[src/rtl/regfile_write_arbiter_pkg.sv]
// Shared widths, starvation limit and arbiter state codes for the register-file write arbiter.
package regfile_write_arbiter_pkg;

   localparam int WORD_LEN     = 32;
   localparam int REG_ADDR_LEN = 5;
   localparam int STARVE_LIMIT = 4;

   typedef enum logic {
      ARB_NORMAL  = 1'b0,
      ARB_FORCE_B = 1'b1
   } arb_state_t;

endpackage

[src/rtl/regfile_write_arbiter_reg_scoreboard.sv]
// Busy scoreboard for long-latency destinations: set on reserve, clear on write, set wins.
// Hazards are combinational from the busy vector; OVERLAP_ERR pulses the cycle after a re-reserve.
module regfile_write_arbiter_reg_scoreboard #(
   parameter int REG_ADDR_LEN = regfile_write_arbiter_pkg::REG_ADDR_LEN
) (
   input  logic                    clk,
   input  logic                    rst,
   input  logic                    set_vld,
   input  logic [REG_ADDR_LEN-1:0] set_reg,
   input  logic                    clr_vld,
   input  logic [REG_ADDR_LEN-1:0] clr_reg,
   input  logic [REG_ADDR_LEN-1:0] src1_reg,
   input  logic [REG_ADDR_LEN-1:0] src2_reg,
   output logic                    hazard1,
   output logic                    hazard2,
   output logic                    overlap_err
);

   localparam int NREG = 2 ** REG_ADDR_LEN;

   logic [NREG-1:0] busy_q, busy_d;
   logic            overlap_q, overlap_d;

   always_comb begin
      busy_d    = busy_q;
      overlap_d = 1'b0;
      if (clr_vld) busy_d[clr_reg] = 1'b0;
      if (set_vld && set_reg != '0) begin
         busy_d[set_reg] = 1'b1;
         overlap_d       = busy_q[set_reg];
      end
      // r0 is hardwired and can never carry a pending write
      busy_d[0] = 1'b0;
   end

   always_ff @(posedge clk or posedge rst) begin
      if (rst) begin
         busy_q    <= '0;
         overlap_q <= 1'b0;
      end else begin
         busy_q    <= busy_d;
         overlap_q <= overlap_d;
      end
   end

   assign hazard1     = busy_q[src1_reg];
   assign hazard2     = busy_q[src2_reg];
   assign overlap_err = overlap_q;

endmodule

[src/rtl/regfile_write_arbiter.sv]
// Arbitrates WB (A, priority) and long-latency unit (B) onto the single register-bank write port.
// One-cycle registered write; B is forced through after STARVE_LIMIT blocked cycles, stalling A.
module regfile_write_arbiter #(
   parameter int WORD_LEN     = regfile_write_arbiter_pkg::WORD_LEN,
   parameter int REG_ADDR_LEN = regfile_write_arbiter_pkg::REG_ADDR_LEN,
   parameter int STARVE_LIMIT = regfile_write_arbiter_pkg::STARVE_LIMIT
) (
   input  logic                    CLK,
   input  logic                    RESET,
   input  logic                    A_VALID,
   input  logic [REG_ADDR_LEN-1:0] A_REG,
   input  logic [WORD_LEN-1:0]     A_DATA,
   output logic                    A_READY,
   input  logic                    B_VALID,
   input  logic [REG_ADDR_LEN-1:0] B_REG,
   input  logic [WORD_LEN-1:0]     B_DATA,
   output logic                    B_READY,
   input  logic                    RSV_VALID,
   input  logic [REG_ADDR_LEN-1:0] RSV_REG,
   input  logic [REG_ADDR_LEN-1:0] SOURCE_REG1,
   input  logic [REG_ADDR_LEN-1:0] SOURCE_REG2,
   output logic                    HAZARD1,
   output logic                    HAZARD2,
   output logic                    OVERLAP_ERR,
   output logic                    WRITE_ENABLE,
   output logic [REG_ADDR_LEN-1:0] DESTINATION_REG,
   output logic [WORD_LEN-1:0]     DATA_IN
);
   import regfile_write_arbiter_pkg::*;

   localparam int CNT_W = $clog2(STARVE_LIMIT) + 1;
   localparam logic [CNT_W-1:0] CNT_LAST = CNT_W'(STARVE_LIMIT - 1);

   arb_state_t              state_q, state_d;
   logic [CNT_W-1:0]        cnt_q, cnt_d;
   logic                    we_q, we_d;
   logic [REG_ADDR_LEN-1:0] dreg_q, dreg_d;
   logic [WORD_LEN-1:0]     din_q, din_d;
   logic                    a_rdy, b_rdy, a_xfer, b_xfer;

   always_comb begin
      state_d = state_q;
      cnt_d   = '0;
      a_rdy   = 1'b1;
      b_rdy   = !A_VALID;
      if (state_q == ARB_FORCE_B) begin
         a_rdy   = 1'b0;
         b_rdy   = 1'b1;
         // B either transfers now or has withdrawn; both end the forced grant
         state_d = ARB_NORMAL;
      end else if (B_VALID && A_VALID) begin
         if (cnt_q == CNT_LAST) state_d = ARB_FORCE_B;
         else                   cnt_d   = cnt_q + CNT_W'(1);
      end
   end

   assign a_xfer = A_VALID && a_rdy;
   assign b_xfer = B_VALID && b_rdy;

   always_comb begin
      we_d   = 1'b0;
      dreg_d = '0;
      din_d  = '0;
      if (a_xfer && A_REG != '0) begin
         we_d   = 1'b1;
         dreg_d = A_REG;
         din_d  = A_DATA;
      end else if (b_xfer && B_REG != '0) begin
         we_d   = 1'b1;
         dreg_d = B_REG;
         din_d  = B_DATA;
      end
   end

   always_ff @(posedge CLK or posedge RESET) begin
      if (RESET) begin
         state_q <= ARB_NORMAL;
         cnt_q   <= '0;
         we_q    <= 1'b0;
         dreg_q  <= '0;
         din_q   <= '0;
      end else begin
         state_q <= state_d;
         cnt_q   <= cnt_d;
         we_q    <= we_d;
         dreg_q  <= dreg_d;
         din_q   <= din_d;
      end
   end

   regfile_write_arbiter_reg_scoreboard #(
      .REG_ADDR_LEN(REG_ADDR_LEN)
   ) u_scoreboard (
      .clk        (CLK),
      .rst        (RESET),
      .set_vld    (RSV_VALID),
      .set_reg    (RSV_REG),
      .clr_vld    (b_xfer),
      .clr_reg    (B_REG),
      .src1_reg   (SOURCE_REG1),
      .src2_reg   (SOURCE_REG2),
      .hazard1    (HAZARD1),
      .hazard2    (HAZARD2),
      .overlap_err(OVERLAP_ERR)
   );

   assign A_READY         = a_rdy;
   assign B_READY         = b_rdy;
   assign WRITE_ENABLE    = we_q;
   assign DESTINATION_REG = dreg_q;
   assign DATA_IN         = din_q;

endmodule
[config.mk]
export PLATFORM = ihp-sg13g2
export DESIGN_NAME = regfile_write_arbiter
export DESIGN_NICKNAME = d
export VERILOG_FILES = /design/src/rtl/regfile_write_arbiter_pkg.sv /design/src/rtl/regfile_write_arbiter_reg_scoreboard.sv /design/src/rtl/regfile_write_arbiter.sv
export SDC_FILE = /design/constraint.sdc
export NUM_CORES = 1
export LEC_CHECK = 0
export ABC_AREA = 1
export BUFFER_PORTS_ARGS = -buffer_cell sg13g2_buf_2
export CAP_MARGIN = 20
export CELL_PAD_IN_SITES_DETAIL_PLACEMENT = 0
export CELL_PAD_IN_SITES_GLOBAL_PLACEMENT = 1
export CORE_UTILIZATION = 40
export CTS_CLUSTER_DIAMETER = 120
export DETAILED_ROUTE_END_ITERATION = 6
export GPL_ROUTABILITY_DRIVEN = 0
export PLACE_DENSITY_LB_ADDON = 0.1
export SLEW_MARGIN = 20
export SYNTH_ARGS = -nofsm -noshare
export SYNTH_HDL_FRONTEND = slang
export SYNTH_HIERARCHICAL = 1
export SYNTH_SLANG_ARGS = --single-unit
[constraint.sdc]
create_clock -name CLK -period 1.45 [get_ports CLK]
set_clock_uncertainty 0.1 [all_clocks]
set_input_delay 0.0725 -clock CLK [delete_from_list [all_inputs] [get_ports CLK]]
set_output_delay 0.0725 -clock CLK [all_outputs]
set_load 0.05 [all_outputs]
=== Word level (Yosys, flattened, before mapping) ===
Index checks and enable logic that the tools add are counted.

* Reductions and logical operators: 12
* Add/sub/neg operators: 1
* Multiplexer cells: 27
* Bitwise logic cells: 3
* Magnitude comparators: 6
* Equality and inequality tests: 1

{| class="wikitable"
|+ Operator list
! operator !! count
|-
| $mux W32 || 4
|-
| $and A32 B32 Y32 || 1
|-
| $not A32 Y32 || 1
|-
| $or A32 B32 Y32 || 1
|-
| $lt A5 B6 Y1 const B || 4
|-
| $bmux W1 S5 || 3
|-
| $reduce_bool A5 Y1 || 3
|-
| $mux W1 || 13
|-
| $demux W1 S5 || 2
|-
| $ge A5 B1 Y1 const B || 2
|-
| $mux W5 || 2
|-
| $mux W3 || 3
|-
| $logic_and A1 B1 Y1 || 8
|-
| $add A3 B1 Y3 const B || 1
|-
| $eq A3 B2 Y1 const B || 1
|-
| $logic_not A1 Y1 || 1
|}

* Output and inout bits: 43
* Bits in registers: 74
* Word-level logic and storage cells: 57
* Input port bits: 94

=== Logic depth before layout (Yosys ltp) ===
Gate-level depths: netlist of run 1.

* Word-level depth: 9
* Depth in mapped cells: 11
* Depth with buffers taken out: 10

=== Cells and area by module ===
The synthesis of run 1 kept the hierarchy.

{| class="wikitable"
|+ Modules (own cells, without submodules)
! module !! times used !! seq. area each (um^2) !! area an instance (um^2) !! cells each
|-
| regfile_write_arbiter_reg_scoreboard || 1 || 1567.6 || 4459.8 || 383
|-
| regfile_write_arbiter || 1 || 2057.5 || 3305.8 || 191
|}

=== Worst setup path after synthesis of run 1 ===
No wires, ideal clock.

* Path kind: reg2reg
* Start point: register state_q
* End point: register u_scoreboard.busy_q[10]
* Period minus slack after synthesis: 1093 ps
* Cell stages (with the launch flop): 9
* Arrival: 869 ps
* Setup time: 124 ps
* Required time: 1226 ps
* Path buffers: 3
* Slack: 357 ps
* Cell sequence: dfrbpq_1 -> nor2b_1 -> buf_4 -> nor2b_2 -> buf_2 -> nand3_1 -> buf_1 -> o21ai_1 -> o21ai_1

* Cells in the longest elaborated chain, start to end: 5

{| class="wikitable"
|+ RTL lines
! what !! RTL line !! source
|-
| start: declaration || regfile_write_arbiter.sv:34 || <nowiki>arb_state_t state_q, state_d;</nowiki>
|-
| start signal: assignment || regfile_write_arbiter.sv:83 || <nowiki>state_q <= state_d;</nowiki>
|-
| $mux W1 (*) || regfile_write_arbiter.sv:46 || <nowiki>if (state_q == ARB_FORCE_B) begin</nowiki>
|-
| $logic_and A1 B1 Y1 (*) || regfile_write_arbiter.sv:58 || <nowiki>assign b_xfer = B_VALID && b_rdy;</nowiki>
|-
| via b_xfer || regfile_write_arbiter.sv:39 || <nowiki>logic a_rdy, b_rdy, a_xfer, b_xfer;</nowiki>
|-
| $mux W32 (*) || regfile_write_arbiter_reg_scoreboard.sv:27 || <nowiki>if (clr_vld) busy_d[clr_reg] = 1'b0;</nowiki>
|-
| $or A32 B32 Y32 (no source line) || -- ||
|-
| $mux W32 (*) || regfile_write_arbiter_reg_scoreboard.sv:28 || <nowiki>if (set_vld && set_reg != '0) begin</nowiki>
|-
| via u_scoreboard.busy_d[10] || regfile_write_arbiter_reg_scoreboard.sv:21 || <nowiki>logic [NREG-1:0] busy_q, busy_d;</nowiki>
|-
| end signal: assignment || regfile_write_arbiter_reg_scoreboard.sv:41 || <nowiki>busy_q <= busy_d;</nowiki>
|-
| end: declaration || regfile_write_arbiter_reg_scoreboard.sv:21 ||
|}

The timed path passes the listed nets; every way through them passes the cells marked *.

=== Worst setup path in the final report of run 1 ===
* Start point: input port B_REG[2]
* End point: register din_q[17], in the netlist DATA_IN[17]

* Cells in the longest elaborated chain, start to end: 4

{| class="wikitable"
|+ RTL lines
! what !! RTL line !! source
|-
| start: declaration || regfile_write_arbiter.sv:15 || <nowiki>input logic [REG_ADDR_LEN-1:0] B_REG,</nowiki>
|-
| $reduce_bool A5 Y1 || regfile_write_arbiter.sv:68 || <nowiki>end else if (b_xfer && B_REG != '0) begin</nowiki>
|-
| $logic_and A1 B1 Y1 || regfile_write_arbiter.sv:68 ||
|-
| $mux W32 || regfile_write_arbiter.sv:68 ||
|-
| $mux W32 || regfile_write_arbiter.sv:64 || <nowiki>if (a_xfer && A_REG != '0) begin</nowiki>
|-
| via din_d[17] || regfile_write_arbiter.sv:38 || <nowiki>logic [WORD_LEN-1:0] din_q, din_d;</nowiki>
|-
| end signal: assignment || regfile_write_arbiter.sv:87 || <nowiki>din_q <= din_d;</nowiki>
|-
| end: declaration || regfile_write_arbiter.sv:38 ||
|}

The timed path passes the listed nets, and every way through them passes these cells.

==> run_results.csv, run 1 <==
group,metric,value,unit
outcome,status,"finished with violations",
outcome,violations,"fanout limit",
clock_network,insertion_delay,290,ps
floorplanning,die_area,30400,µm²
routing,drt_iter0_drc,345,
critical_path,critPathLaunchType,"input port",
global_route,grt_pass1_vias,4797,
timing,setup_viol,0,
critical_path,cp_common_cell,"dlygate4sd3_1",
critical_path,path_max_fanout,7,
critical_path,worst-path-buf-inv,4,
timing,rsz0062_at_grt,"no",
timing,worst_pin_slew,386,ps
clock_network,cts_buffer_depth,2,
power_and_ir_drop,peakVddDrop,0.0114,V
global_route,grt.total_usage,10.2,%
clock_network,clk_pin_slew,30,ps
critical_path,critPathCaptureType,"flip-flop",
timing,fmax,724,MHz
layout,layout_commonest_cell,"nand2_1",
routing,ant_nets,0,
timing,max_slew_margin,84.6,%
synth,synth_cells,574,
floorplanning,pin_count,137,
synth,netlist.area_leader.share,46.7,%
synth,syn_area,7770,µm²
critical_path,cp_slowest_cell,"dlygate4sd3_1",
placed_design,port_buffers,136,
hold_path,min_path_type,"input port to flip-flop",
floorplanning,fp-row-count,36,
routing,wl_per_cell,27.1,µm
synth,ys_seq_area_share,46.7,%
layout,syn_to_final_growth,43.5,%
synth,ys_seq_elements,74,
critical_path,crit_type,"input port to flip-flop",
floorplanning,core,18900,µm²
timing,hold_violations,0,
layout,fillers,1003,
critical_path,crit_arrival,1450,ps
synth,yosys.area.top_type,"dfrbpq_1",
floorplanning,nWellTaps,0,
global_route,grt_antenna_before_repair,0,
synth,synth_cell_types,20,
timing,fanout_violations,1,
clock_network,tritoncts,"built",
global_route,overflow,0,
layout,drive_gt1_share,20.5,%
synth,syn_nets,668,
critical_path,cp_cell_sequence,"dlygate4sd3_1 -> buf_2 -> nor3_1 -> nand2_2 -> buf_1 -> nand3_1 -> nand2_1 -> dlygate4sd3_1",
power_and_ir_drop,leakage,577,nW
timing,period_share,95.3,%
clock_network,htree_levels,4,
critical_path,slowest_delay,390,ps
timing,finalSetupTns,0,ps
floorplanning,die_h,174,µm
routing,vias,4974,
clock_network,root_buffer,"buf_8",
placed_design,dp_hpwl,17000,µm
critical_path,reg2reg_slack,110,ps
floorplanning,die_x,174,µm
floorplanning,initial_core_util,41.1,%
routing,firstDrtPassIters,4,
layout,regArea,3630,µm²
routing,wl_metal3,9520,µm
layout,multi_input_comb_area,3490,µm²
layout,final_cell_mix,"160 x nand2_1, 144 x buf_2, 125 x nand3_1",
routing,drc_errors,0,
placed_design,dp_cells,735,
placed_design,place_area,9040,µm²
layout,final_cells,839,
timing,fin_crit,1380,ps
synth,yosysWarnings,4,
routing,wl_metal2,11900,µm
critical_path,critPathRequiredTime,1520,ps
clock_network,clock-sinks,74,
synth,ys_top_cells_by_area,"dfrbpq_1 47%, nand2_1 15%, nand3_1 15%",
synth,syn-mean-instance-area,13.5,µm²
routing,wirelength,22800,µm
layout,antenna_cells,0,
global_route,grt_pass1_wl,34500,µm
clock_network,cts_made_buffers,17,
run,maxCapViolations,0,
power_and_ir_drop,p_per_area,601,nW/µm²
layout,nNetsFinal,929,
routing,wl_metal4,1300,µm
critical_path,critical-path-top-delay-family,"buffers and inverters",
global_route,grt_max_degree,17,
routing,viasPerCell,5.93,
timing,drv_slew,0,
layout,fin_area,11100,µm²
==> repair_timing <==
action	in CTS	in global routing
hold buffers	78	1
setup buffers	0	2
setup endpoints to repair	1	6
endpoints found under the hold margin	61	6
gates resized for setup	1	6
pin swaps	0	1
==> sequential cells by signal, indices dropped and copies added, names as in the netlist <==
| register | flops |
|---|---|
| u_scoreboard/busy_q | 31 |
| state_q | 1 |
| u_scoreboard/overlap_err | 1 |
| DESTINATION_REG | 5 |
| cnt_q | 3 |
| DATA_IN | 32 |
| WRITE_ENABLE | 1 |
==> per-stage QoR <==
step           hold WS [ps]  power, mW  setup WS (ps)  util (%)
2_1_floorplan          71.9       3.81            338         -
3_3_place_gp            140       4.21            252      47.9
3_5_place_dp            145       4.22            225      47.9
4_1_cts                1.73       6.71           5.77      58.8
5_1_grt                15.0       6.95           8.94      59.0
6_report               15.6       6.69           67.9      59.0
==> where the power goes <==
part	total (mW)	switching (mW)	internal, mW
sequential	3.31	0.207	3.10
clock	2.34	0.681	1.66
combinational	1.04	0.607	0.436
==> cell usage after synthesis, drive strengths merged <==
cell	n
a21oi	3
buf	31
dfrbpq	74
inv	48
nand2	163
nand2b	3
nand3	125
nand4	6
nor2	36
nor2b	3
nor3	6
o21ai	76
==> cell type report <==
class,count,share of cell area [%]
multi-input combinational,421,31.3
clock buffer,17,6.73
inverter,48,2.48
clock inverter,6,0.293
sequential,74,32.5
timing repair buffer,273,26.6
==> metal layers <==
metal / vias up / GRT usage (%) / share of wire, %
Metal1: 2489 / - / -
Metal2: 2298 / 27.6 / 52
Metal3: 185 / 14.6 / 42
Metal4: 2 / 0.418 / 5.7
Metal5: - / 0 / 0.0044
==> cell families (layout without fill, tap and decap cells) <==
| group | after synthesis | count (layout) | synth area share [%] |
|---|---|---|---|
| buffers and inverters | 79 | 344 | 8.41 |
| flip-flops | 74 | 74 | 46.7 |
| AND/OR/NAND/NOR | 342 | 342 | 35.7 |
| AO/OA/AOI/OAI | 79 | 79 | 9.23 |
==> final timing paths <==
| kind | from | to | depth (start not counted) |
|---|---|---|---|
| max | B_REG[2] | DATA_IN[17] | 8 |
| min | RSV_REG[2] | u_scoreboard/busy_q[30] | 3 |
| max reg2reg | state_q | DATA_IN[17] | 6 |
| min reg2reg | cnt_q[0] | cnt_q[0] | 1 |
| max in group asynchronous | RESET | u_scoreboard/busy_q[23] | 4 |
| min in group asynchronous | RESET | DATA_IN[3] | 3 |
==> worst min-delay path, stage by stage <==
cell and delay [ps]:
buf_2 100, nand4_1 120, o21ai_1 80
Power figures use the tool's default switching activity.
==> run 2, diff against run 1 <==
--- a/config.mk
+++ b/config.mk
@@ -5,12 +5,12 @@
 export SDC_FILE = /design/constraint.sdc
 export NUM_CORES = 1
 export LEC_CHECK = 0
-export ABC_AREA = 1
 export BUFFER_PORTS_ARGS = -buffer_cell sg13g2_buf_2
 export CAP_MARGIN = 20
 export CELL_PAD_IN_SITES_DETAIL_PLACEMENT = 0
 export CELL_PAD_IN_SITES_GLOBAL_PLACEMENT = 1
-export CORE_UTILIZATION = 40
+export CORE_UTILIZATION = 44
+export CTS_BUF_LIST = sg13g2_buf_8
 export CTS_CLUSTER_DIAMETER = 120
 export DETAILED_ROUTE_END_ITERATION = 6
 export GPL_ROUTABILITY_DRIVEN = 0
==> run_results.csv, run 2 <==
group,metric,value,unit
power_and_ir_drop,finalPower,5.82,mW
layout,fillers,900,
critical_path,critPathLaunchType,"input port",
floorplanning,initial_core_util,45.1,%
layout,final_core_util,61.4,%
synth,synth_top_flop_cell,"dfrbpq_1",
synth,ys_top_cells_by_area,"dfrbpq_1 45%, o21ai_1 12%, mux4_1 11%",
floorplanning,die_x,170,µm
synth,netlist.area_leader.share,45.2,%
synth,post-synth-top-count-cell,"o21ai_1",
synth,muxShareOfSynthArea,13.6,%
floorplanning,fp-row-count,35,
synth,synth_comb_area_leader,"compound AO/OA/AOI/OAI gates",
critical_path,startpoint,"B_REG[0]",
critical_path,slowest_delay,380,ps
power_and_ir_drop,p_per_area,533,nW/µm²
layout,final_cell_mix,"143 x buf_2, 102 x o21ai_1, 76 x dlygate4sd3_1",
synth,synth_cell_types,32,
timing,finalSetupTns,0,ps
synth,syn-mean-instance-area,18.8,µm²
routing,firstDrtPassIters,4,
timing,drv_slew,0,
clock_network,clock-sinks,74,
synth,yosys.area.top_type,"dfrbpq_1",
layout,largest_reg_flops,32,
routing,wirelength,20100,µm
routing,viasPerCell,6.27,
outcome,violations,"fanout limit",
global_route,grt.total_usage,9.43,%
global_route,grt_antenna_before_repair,0,
layout,nNetsFinal,772,
synth,synth_cells,427,
timing,max_slew_margin,85.5,%
clock_network,postCtsSetupBuffers,0,
timing,setup_viol,0,
layout,antenna_cells,0,
synth,ys_seq_elements,74,
clock_network,clk_pin_slew,30,ps
floorplanning,die_h,170,µm
synth,yosysWarnings,4,
floorplanning,core,17800,µm²
synth,syn_area,8020,µm²
global_route,grt_pass1_wl,30900,µm
routing,drc_errors,0,
critical_path,crit_end,"DATA_IN[13]",
critical_path,critPathRequiredTime,1450,ps
synth,ys_top_cells_by_count,"102 x o21ai_1, 74 x dfrbpq_1, 43 x nand3_1",
clock_network,cts_made_buffers,17,
routing,wl_per_cell,29.5,µm
clock_network,cts_buffer_depth,2,
clock_network,tritoncts,"built",
global_route,grt_max_degree,17,
synth,syn_nets,521,
global_route,grt_pass1_vias,4429,
critical_path,path_max_fanout,8,
clock_network,htree_levels,4,
critical_path,critPathCaptureType,"flip-flop",
floorplanning,die_area,28900,µm²
routing,drt_iter0_drc,220,
timing,fmax,738,MHz
timing,hold_violations,0,
critical_path,cp_cell_sequence,"dlygate4sd3_1 -> buf_2 -> inv_1 -> and2_1 -> buf_2 -> o21ai_1 -> dlygate4sd3_1",
timing,layout_setup_ws,94.7,ps
layout,layout_commonest_cell,"buf_2",
floorplanning,pin_count,137,
critical_path,r2r_start,"state_q",
hold_path,min_path_type,"input port to flip-flop",
timing,fin_crit,1360,ps
timing,worst_pin_slew,364,ps
floorplanning,nWellTaps,0,
synth,synth_compound_area_share,18.3,%
critical_path,reg2regPathDepth,6,
layout,fin_area,10900,µm²
placed_design,port_buffers,136,
critical_path,crit_type,"input port to flip-flop",
run,maxCapViolations,0,
critical_path,r2r-end,"DATA_IN[13]",
synth,ys_seq_area_share,45.2,%
timing,rsz0062_at_grt,"no",
layout,drive_gt1_share,28.6,%
global_route,overflow,0,
routing,ant_nets,0,
synth,yosys.area_share.simple,15.8,%
clock_network,insertion_delay,220,ps
synth,synth-xor-area-share,0.181,%
critical_path,reg2reg_slack,110,ps
placed_design,place_area,9230,µm²
timing,fanout_violations,1,
power_and_ir_drop,leakage,520,nW
timing,period_share,93.5,%
clock_network,root_buffer,"buf_8",
layout,syn_to_final_growth,36.2,%
placed_design,post-place-ws,181,ps
outcome,status,"finished with violations",
power_and_ir_drop,peakVddDrop,0.0120,V
routing,vias,4275,
placed_design,dp_hpwl,15300,µm
critical_path,cp_slowest_cell,"dlygate4sd3_1",
critical_path,crit_arrival,1360,ps
==> run 2: what timing repair did <==
item                                    in CTS  in global routing
hold buffers                                76                  0
endpoints found under the setup margin       0                  4
hold endpoints to repair                    38                  0
gates resized for setup                      0                  3
==> run 2: layout make-up <==
class                      instances  area, µm²  area share [%]
clock buffer                      17        401            3.67
clock inverter                     6       32.7           0.299
inverter                          11       67.1           0.615
multi-input combinational        301       3840            35.1
sequential                        74       3630            33.2
timing repair buffer             273       2950            27.1
==> run 2: layer usage <==
layer	wire length [µm]	part of all wire, %	global-route usage, %	up-vias
Metal1	-	-	-	2161
Metal2	11300	56	25.1	2019
Metal3	8350	41	13.8	91
Metal4	504	2.5	0.0633	4
Metal5	18	0.089	0	-
==> run 2: logic make-up (layout without fill, tap and decap cells) <==
kind of cell    count (synthesis)  after routing
simple gates                  124            124
compound gates                141            141
buf+inv                        52            307
flops                          74             74
mux                            35             35
xor+xnor                        1              1
==> run 2: how the worst min path moves through the flow <==
stage                          start                        to  slack, ps  depth (start not counted)
after floorplan            RSV_VALID  u_scoreboard/overlap_err         60                          2
after global placement      cnt_q[2]                   state_q        150                          1
after detailed placement   B_DATA[6]                DATA_IN[6]        150                          3
after CTS                 RSV_REG[2]   u_scoreboard/busy_q[20]         10                          3
after global routing      RSV_REG[2]   u_scoreboard/busy_q[21]         20                          3
final                     A_DATA[27]               DATA_IN[27]         10                          4
==> run 2: per-stage QoR <==
| stage | hold WS (ps) | cells |
|---|---|---|
| after floorplan | 59.6 | 427 |
| after global placement | 153 | 583 |
| after detailed placement | 154 | 583 |
| after CTS | 13.0 | 682 |
| after global routing | 20.7 | 682 |
| final | 14.2 | 682 |
==> run 2: power breakdown <==
part | internal [mW] | switching, mW
sequential | 3.10 | 0.166
clock | 0.864 | 0.565
combinational | 0.570 | 0.553
total | 4.53 | 1.28
==> run 2: critical path, delay by kind of cell <==
kind	cells	cell delay, ps
buf+inv	5	1070
simple gates	1	140
compound gates	1	80
==> run 3, diff against run 2 <==
--- a/config.mk
+++ b/config.mk
@@ -5,11 +5,12 @@
 export SDC_FILE = /design/constraint.sdc
 export NUM_CORES = 1
 export LEC_CHECK = 0
+export ABC_AREA = 1
 export BUFFER_PORTS_ARGS = -buffer_cell sg13g2_buf_2
 export CAP_MARGIN = 20
 export CELL_PAD_IN_SITES_DETAIL_PLACEMENT = 0
 export CELL_PAD_IN_SITES_GLOBAL_PLACEMENT = 1
-export CORE_UTILIZATION = 44
+export CORE_UTILIZATION = 41
 export CTS_BUF_LIST = sg13g2_buf_8
 export CTS_CLUSTER_DIAMETER = 120
 export DETAILED_ROUTE_END_ITERATION = 6
==> constraint.sdc (replaced) <==
create_clock -name CLK -period 1.4 [get_ports CLK]
set_clock_uncertainty 0.1 [all_clocks]
set_input_delay 0.07 -clock CLK [delete_from_list [all_inputs] [get_ports CLK]]
set_output_delay 0.07 -clock CLK [all_outputs]
set_load 0.05 [all_outputs]
==> run_results.csv, run 3 (synthesized netlist as in run 1, its figures left out) <==
group,metric,value,unit
layout,largest_reg_flops,32,
timing,fin_crit,1280,ps
layout,syn_to_final_growth,38.1,%
timing,fmax,779,MHz
floorplanning,pin_count,137,
global_route,grt_antenna_before_repair,0,
floorplanning,die_area,29800,µm²
layout,layout_commonest_cell,"nand2_1",
floorplanning,die_x,173,µm
timing,period_share,91.7,%
critical_path,worst-path-buf-inv,2,
hold_path,min_path_type,"input port to flip-flop",
routing,ant_nets,0,
critical_path,crit_type,"flip-flop to output pin",
clock_network,root_buffer,"buf_8",
floorplanning,core,18700,µm²
global_route,overflow,0,
layout,fin_area,10700,µm²
critical_path,reg2reg_slack,130,ps
placed_design,port_buffers,136,
layout,regArea,3630,µm²
timing,fanout_violations,1,
critical_path,cp_slowest_cell,"dfrbpq_1",
clock_network,cts_buffer_depth,2,
run,maxCapViolations,0,
layout,multi_input_comb_area,3490,µm²
critical_path,critPathRequiredTime,1230,ps
placed_design,dp_hpwl,16400,µm
placed_design,place_area,9030,µm²
routing,viasPerCell,5.83,
timing,worst_pin_slew,348,ps
clock_network,insertion_delay,230,ps
critical_path,critPathLaunchType,"flip-flop",
timing,hold_violations,0,
power_and_ir_drop,peakVddDrop,0.0126,V
routing,wl_per_cell,25.8,µm
critical_path,slowest_delay,230,ps
critical_path,path_max_fanout,3,
timing,max_slew_margin,86.1,%
floorplanning,fp-row-count,36,
floorplanning,initial_core_util,41.6,%
global_route,grt_pass1_vias,4724,
power_and_ir_drop,leakage,571,nW
layout,fillers,1041,
critical_path,critPathCaptureType,"output pin",
outcome,status,"finished with violations",
clock_network,htree_levels,4,
timing,setup_viol,0,
routing,vias,4870,
layout,drive_gt1_share,20.0,%
clock_network,clk_pin_slew,30,ps
power_and_ir_drop,p_per_area,555,nW/µm²
clock_network,clock-sinks,74,
critical_path,critical-path-top-delay-family,"simple AND/OR/NAND/NOR gates",
timing,finalSetupTns,0,ps
layout,nNetsFinal,925,
clock_network,cts_made_buffers,17,
floorplanning,nWellTaps,0,
layout,antenna_cells,0,
routing,drc_errors,0,
layout,final_cell_mix,"161 x nand2_1, 139 x buf_2, 125 x nand3_1",
critical_path,cp_cell_sequence,"inv_1 -> o21ai_1 -> nand2_1 -> nand2_1 -> nand2_1 -> nand2_1 -> nand2_1 -> nand2_1 -> buf_2",
timing,drv_slew,0,
clock_network,tritoncts,"built",
power_and_ir_drop,finalPower,5.95,mW
routing,wirelength,21600,µm
global_route,grt_pass1_wl,32700,µm
timing,rsz0062_at_grt,"no",
global_route,grt_max_degree,17,
critical_path,crit_arrival,1110,ps
global_route,grt.total_usage,9.96,%
floorplanning,die_h,173,µm
critical_path,cp_common_cell,"nand2_1",
outcome,violations,"fanout limit",
routing,drt_iter0_drc,353,
routing,firstDrtPassIters,4,
## run 3: changes by cell type in the layout (fill, tap and decap cells not counted), moves of 5 or more
| cell | delta |
|---|---|
| nand2_1 | +148 |
| o21ai_1 | -26 |
| a21o_1 | -5 |
| nor2_1 | +30 |
| nor2b_1 | -9 |
| mux2_1 | -12 |
| nand3b_1 | -34 |
| mux4_1 | -23 |
| a21o_2 | -28 |
| nand4_1 | +5 |
| nand3_1 | +82 |
| inv_1 | +36 |
## run 3: layout make-up
| class | instances | area share (%) |
|---|---|---|
| multi-input combinational | 421 | 32.5 |
| clock buffer | 17 | 3.74 |
| timing repair buffer | 269 | 27.1 |
| clock inverter | 6 | 0.305 |
| sequential | 74 | 33.8 |
| inverter | 48 | 2.55 |
## run 3: path summary, 6_finish.rpt
| path | start | end | cells after the start |
|---|---|---|---|
| setup / recovery | u_scoreboard/busy_q[2] | HAZARD2 | 9 |
| hold / removal | RSV_REG[3] | u_scoreboard/busy_q[24] | 3 |
| setup reg to reg | state_q | DATA_IN[21] | 5 |
| hold reg to reg | cnt_q[2] | state_q | 1 |
| max in group asynchronous | RESET | u_scoreboard/busy_q[30] | 3 |
| min in group asynchronous | RESET | DATA_IN[16] | 2 |
## run 3: routing by layer
layer	up-vias	wire [µm]	track usage [%]
Metal5	-	0	0
Metal4	0	986	0.169
Metal3	141	8750	14.4
Metal2	2253	11900	26.6
Metal1	2476	-	-
## run 3: timing repair
action | in CTS | in global routing
setup endpoints to repair | 0 | 4
hold buffers | 76 | 0
hold endpoints to repair | 42 | 0
setup buffers | 0 | 1
gates resized for setup | 0 | 4
## run 3: worst register-to-register path: stages (launching register included)
cell	delay [ps]
dfrbpq_1	180
nor2b_1	130
buf_1	200
nand3_1	130
nand2_1	60
dlygate4sd3_1	360
## run 3: through the flow
| step | hold slack [ps] | util [%] | setup WS (ps) | cells |
|---|---|---|---|---|
| finish | 51.0 | 57.4 | 117 | 835 |
| global route | 65.3 | 57.4 | 19.2 | 835 |
| CTS | 45.7 | 57.3 | 34.7 | 834 |
| detailed placement | 140 | 48.3 | 255 | 735 |
| global placement | 138 | 48.3 | 260 | 735 |
| floorplan | 69.4 | - | 290 | 574 |
## run 3: report_power, final
part	internal (mW)	switching, mW
registers	3.21	0.208
logic	0.444	0.630
clock network	0.895	0.561
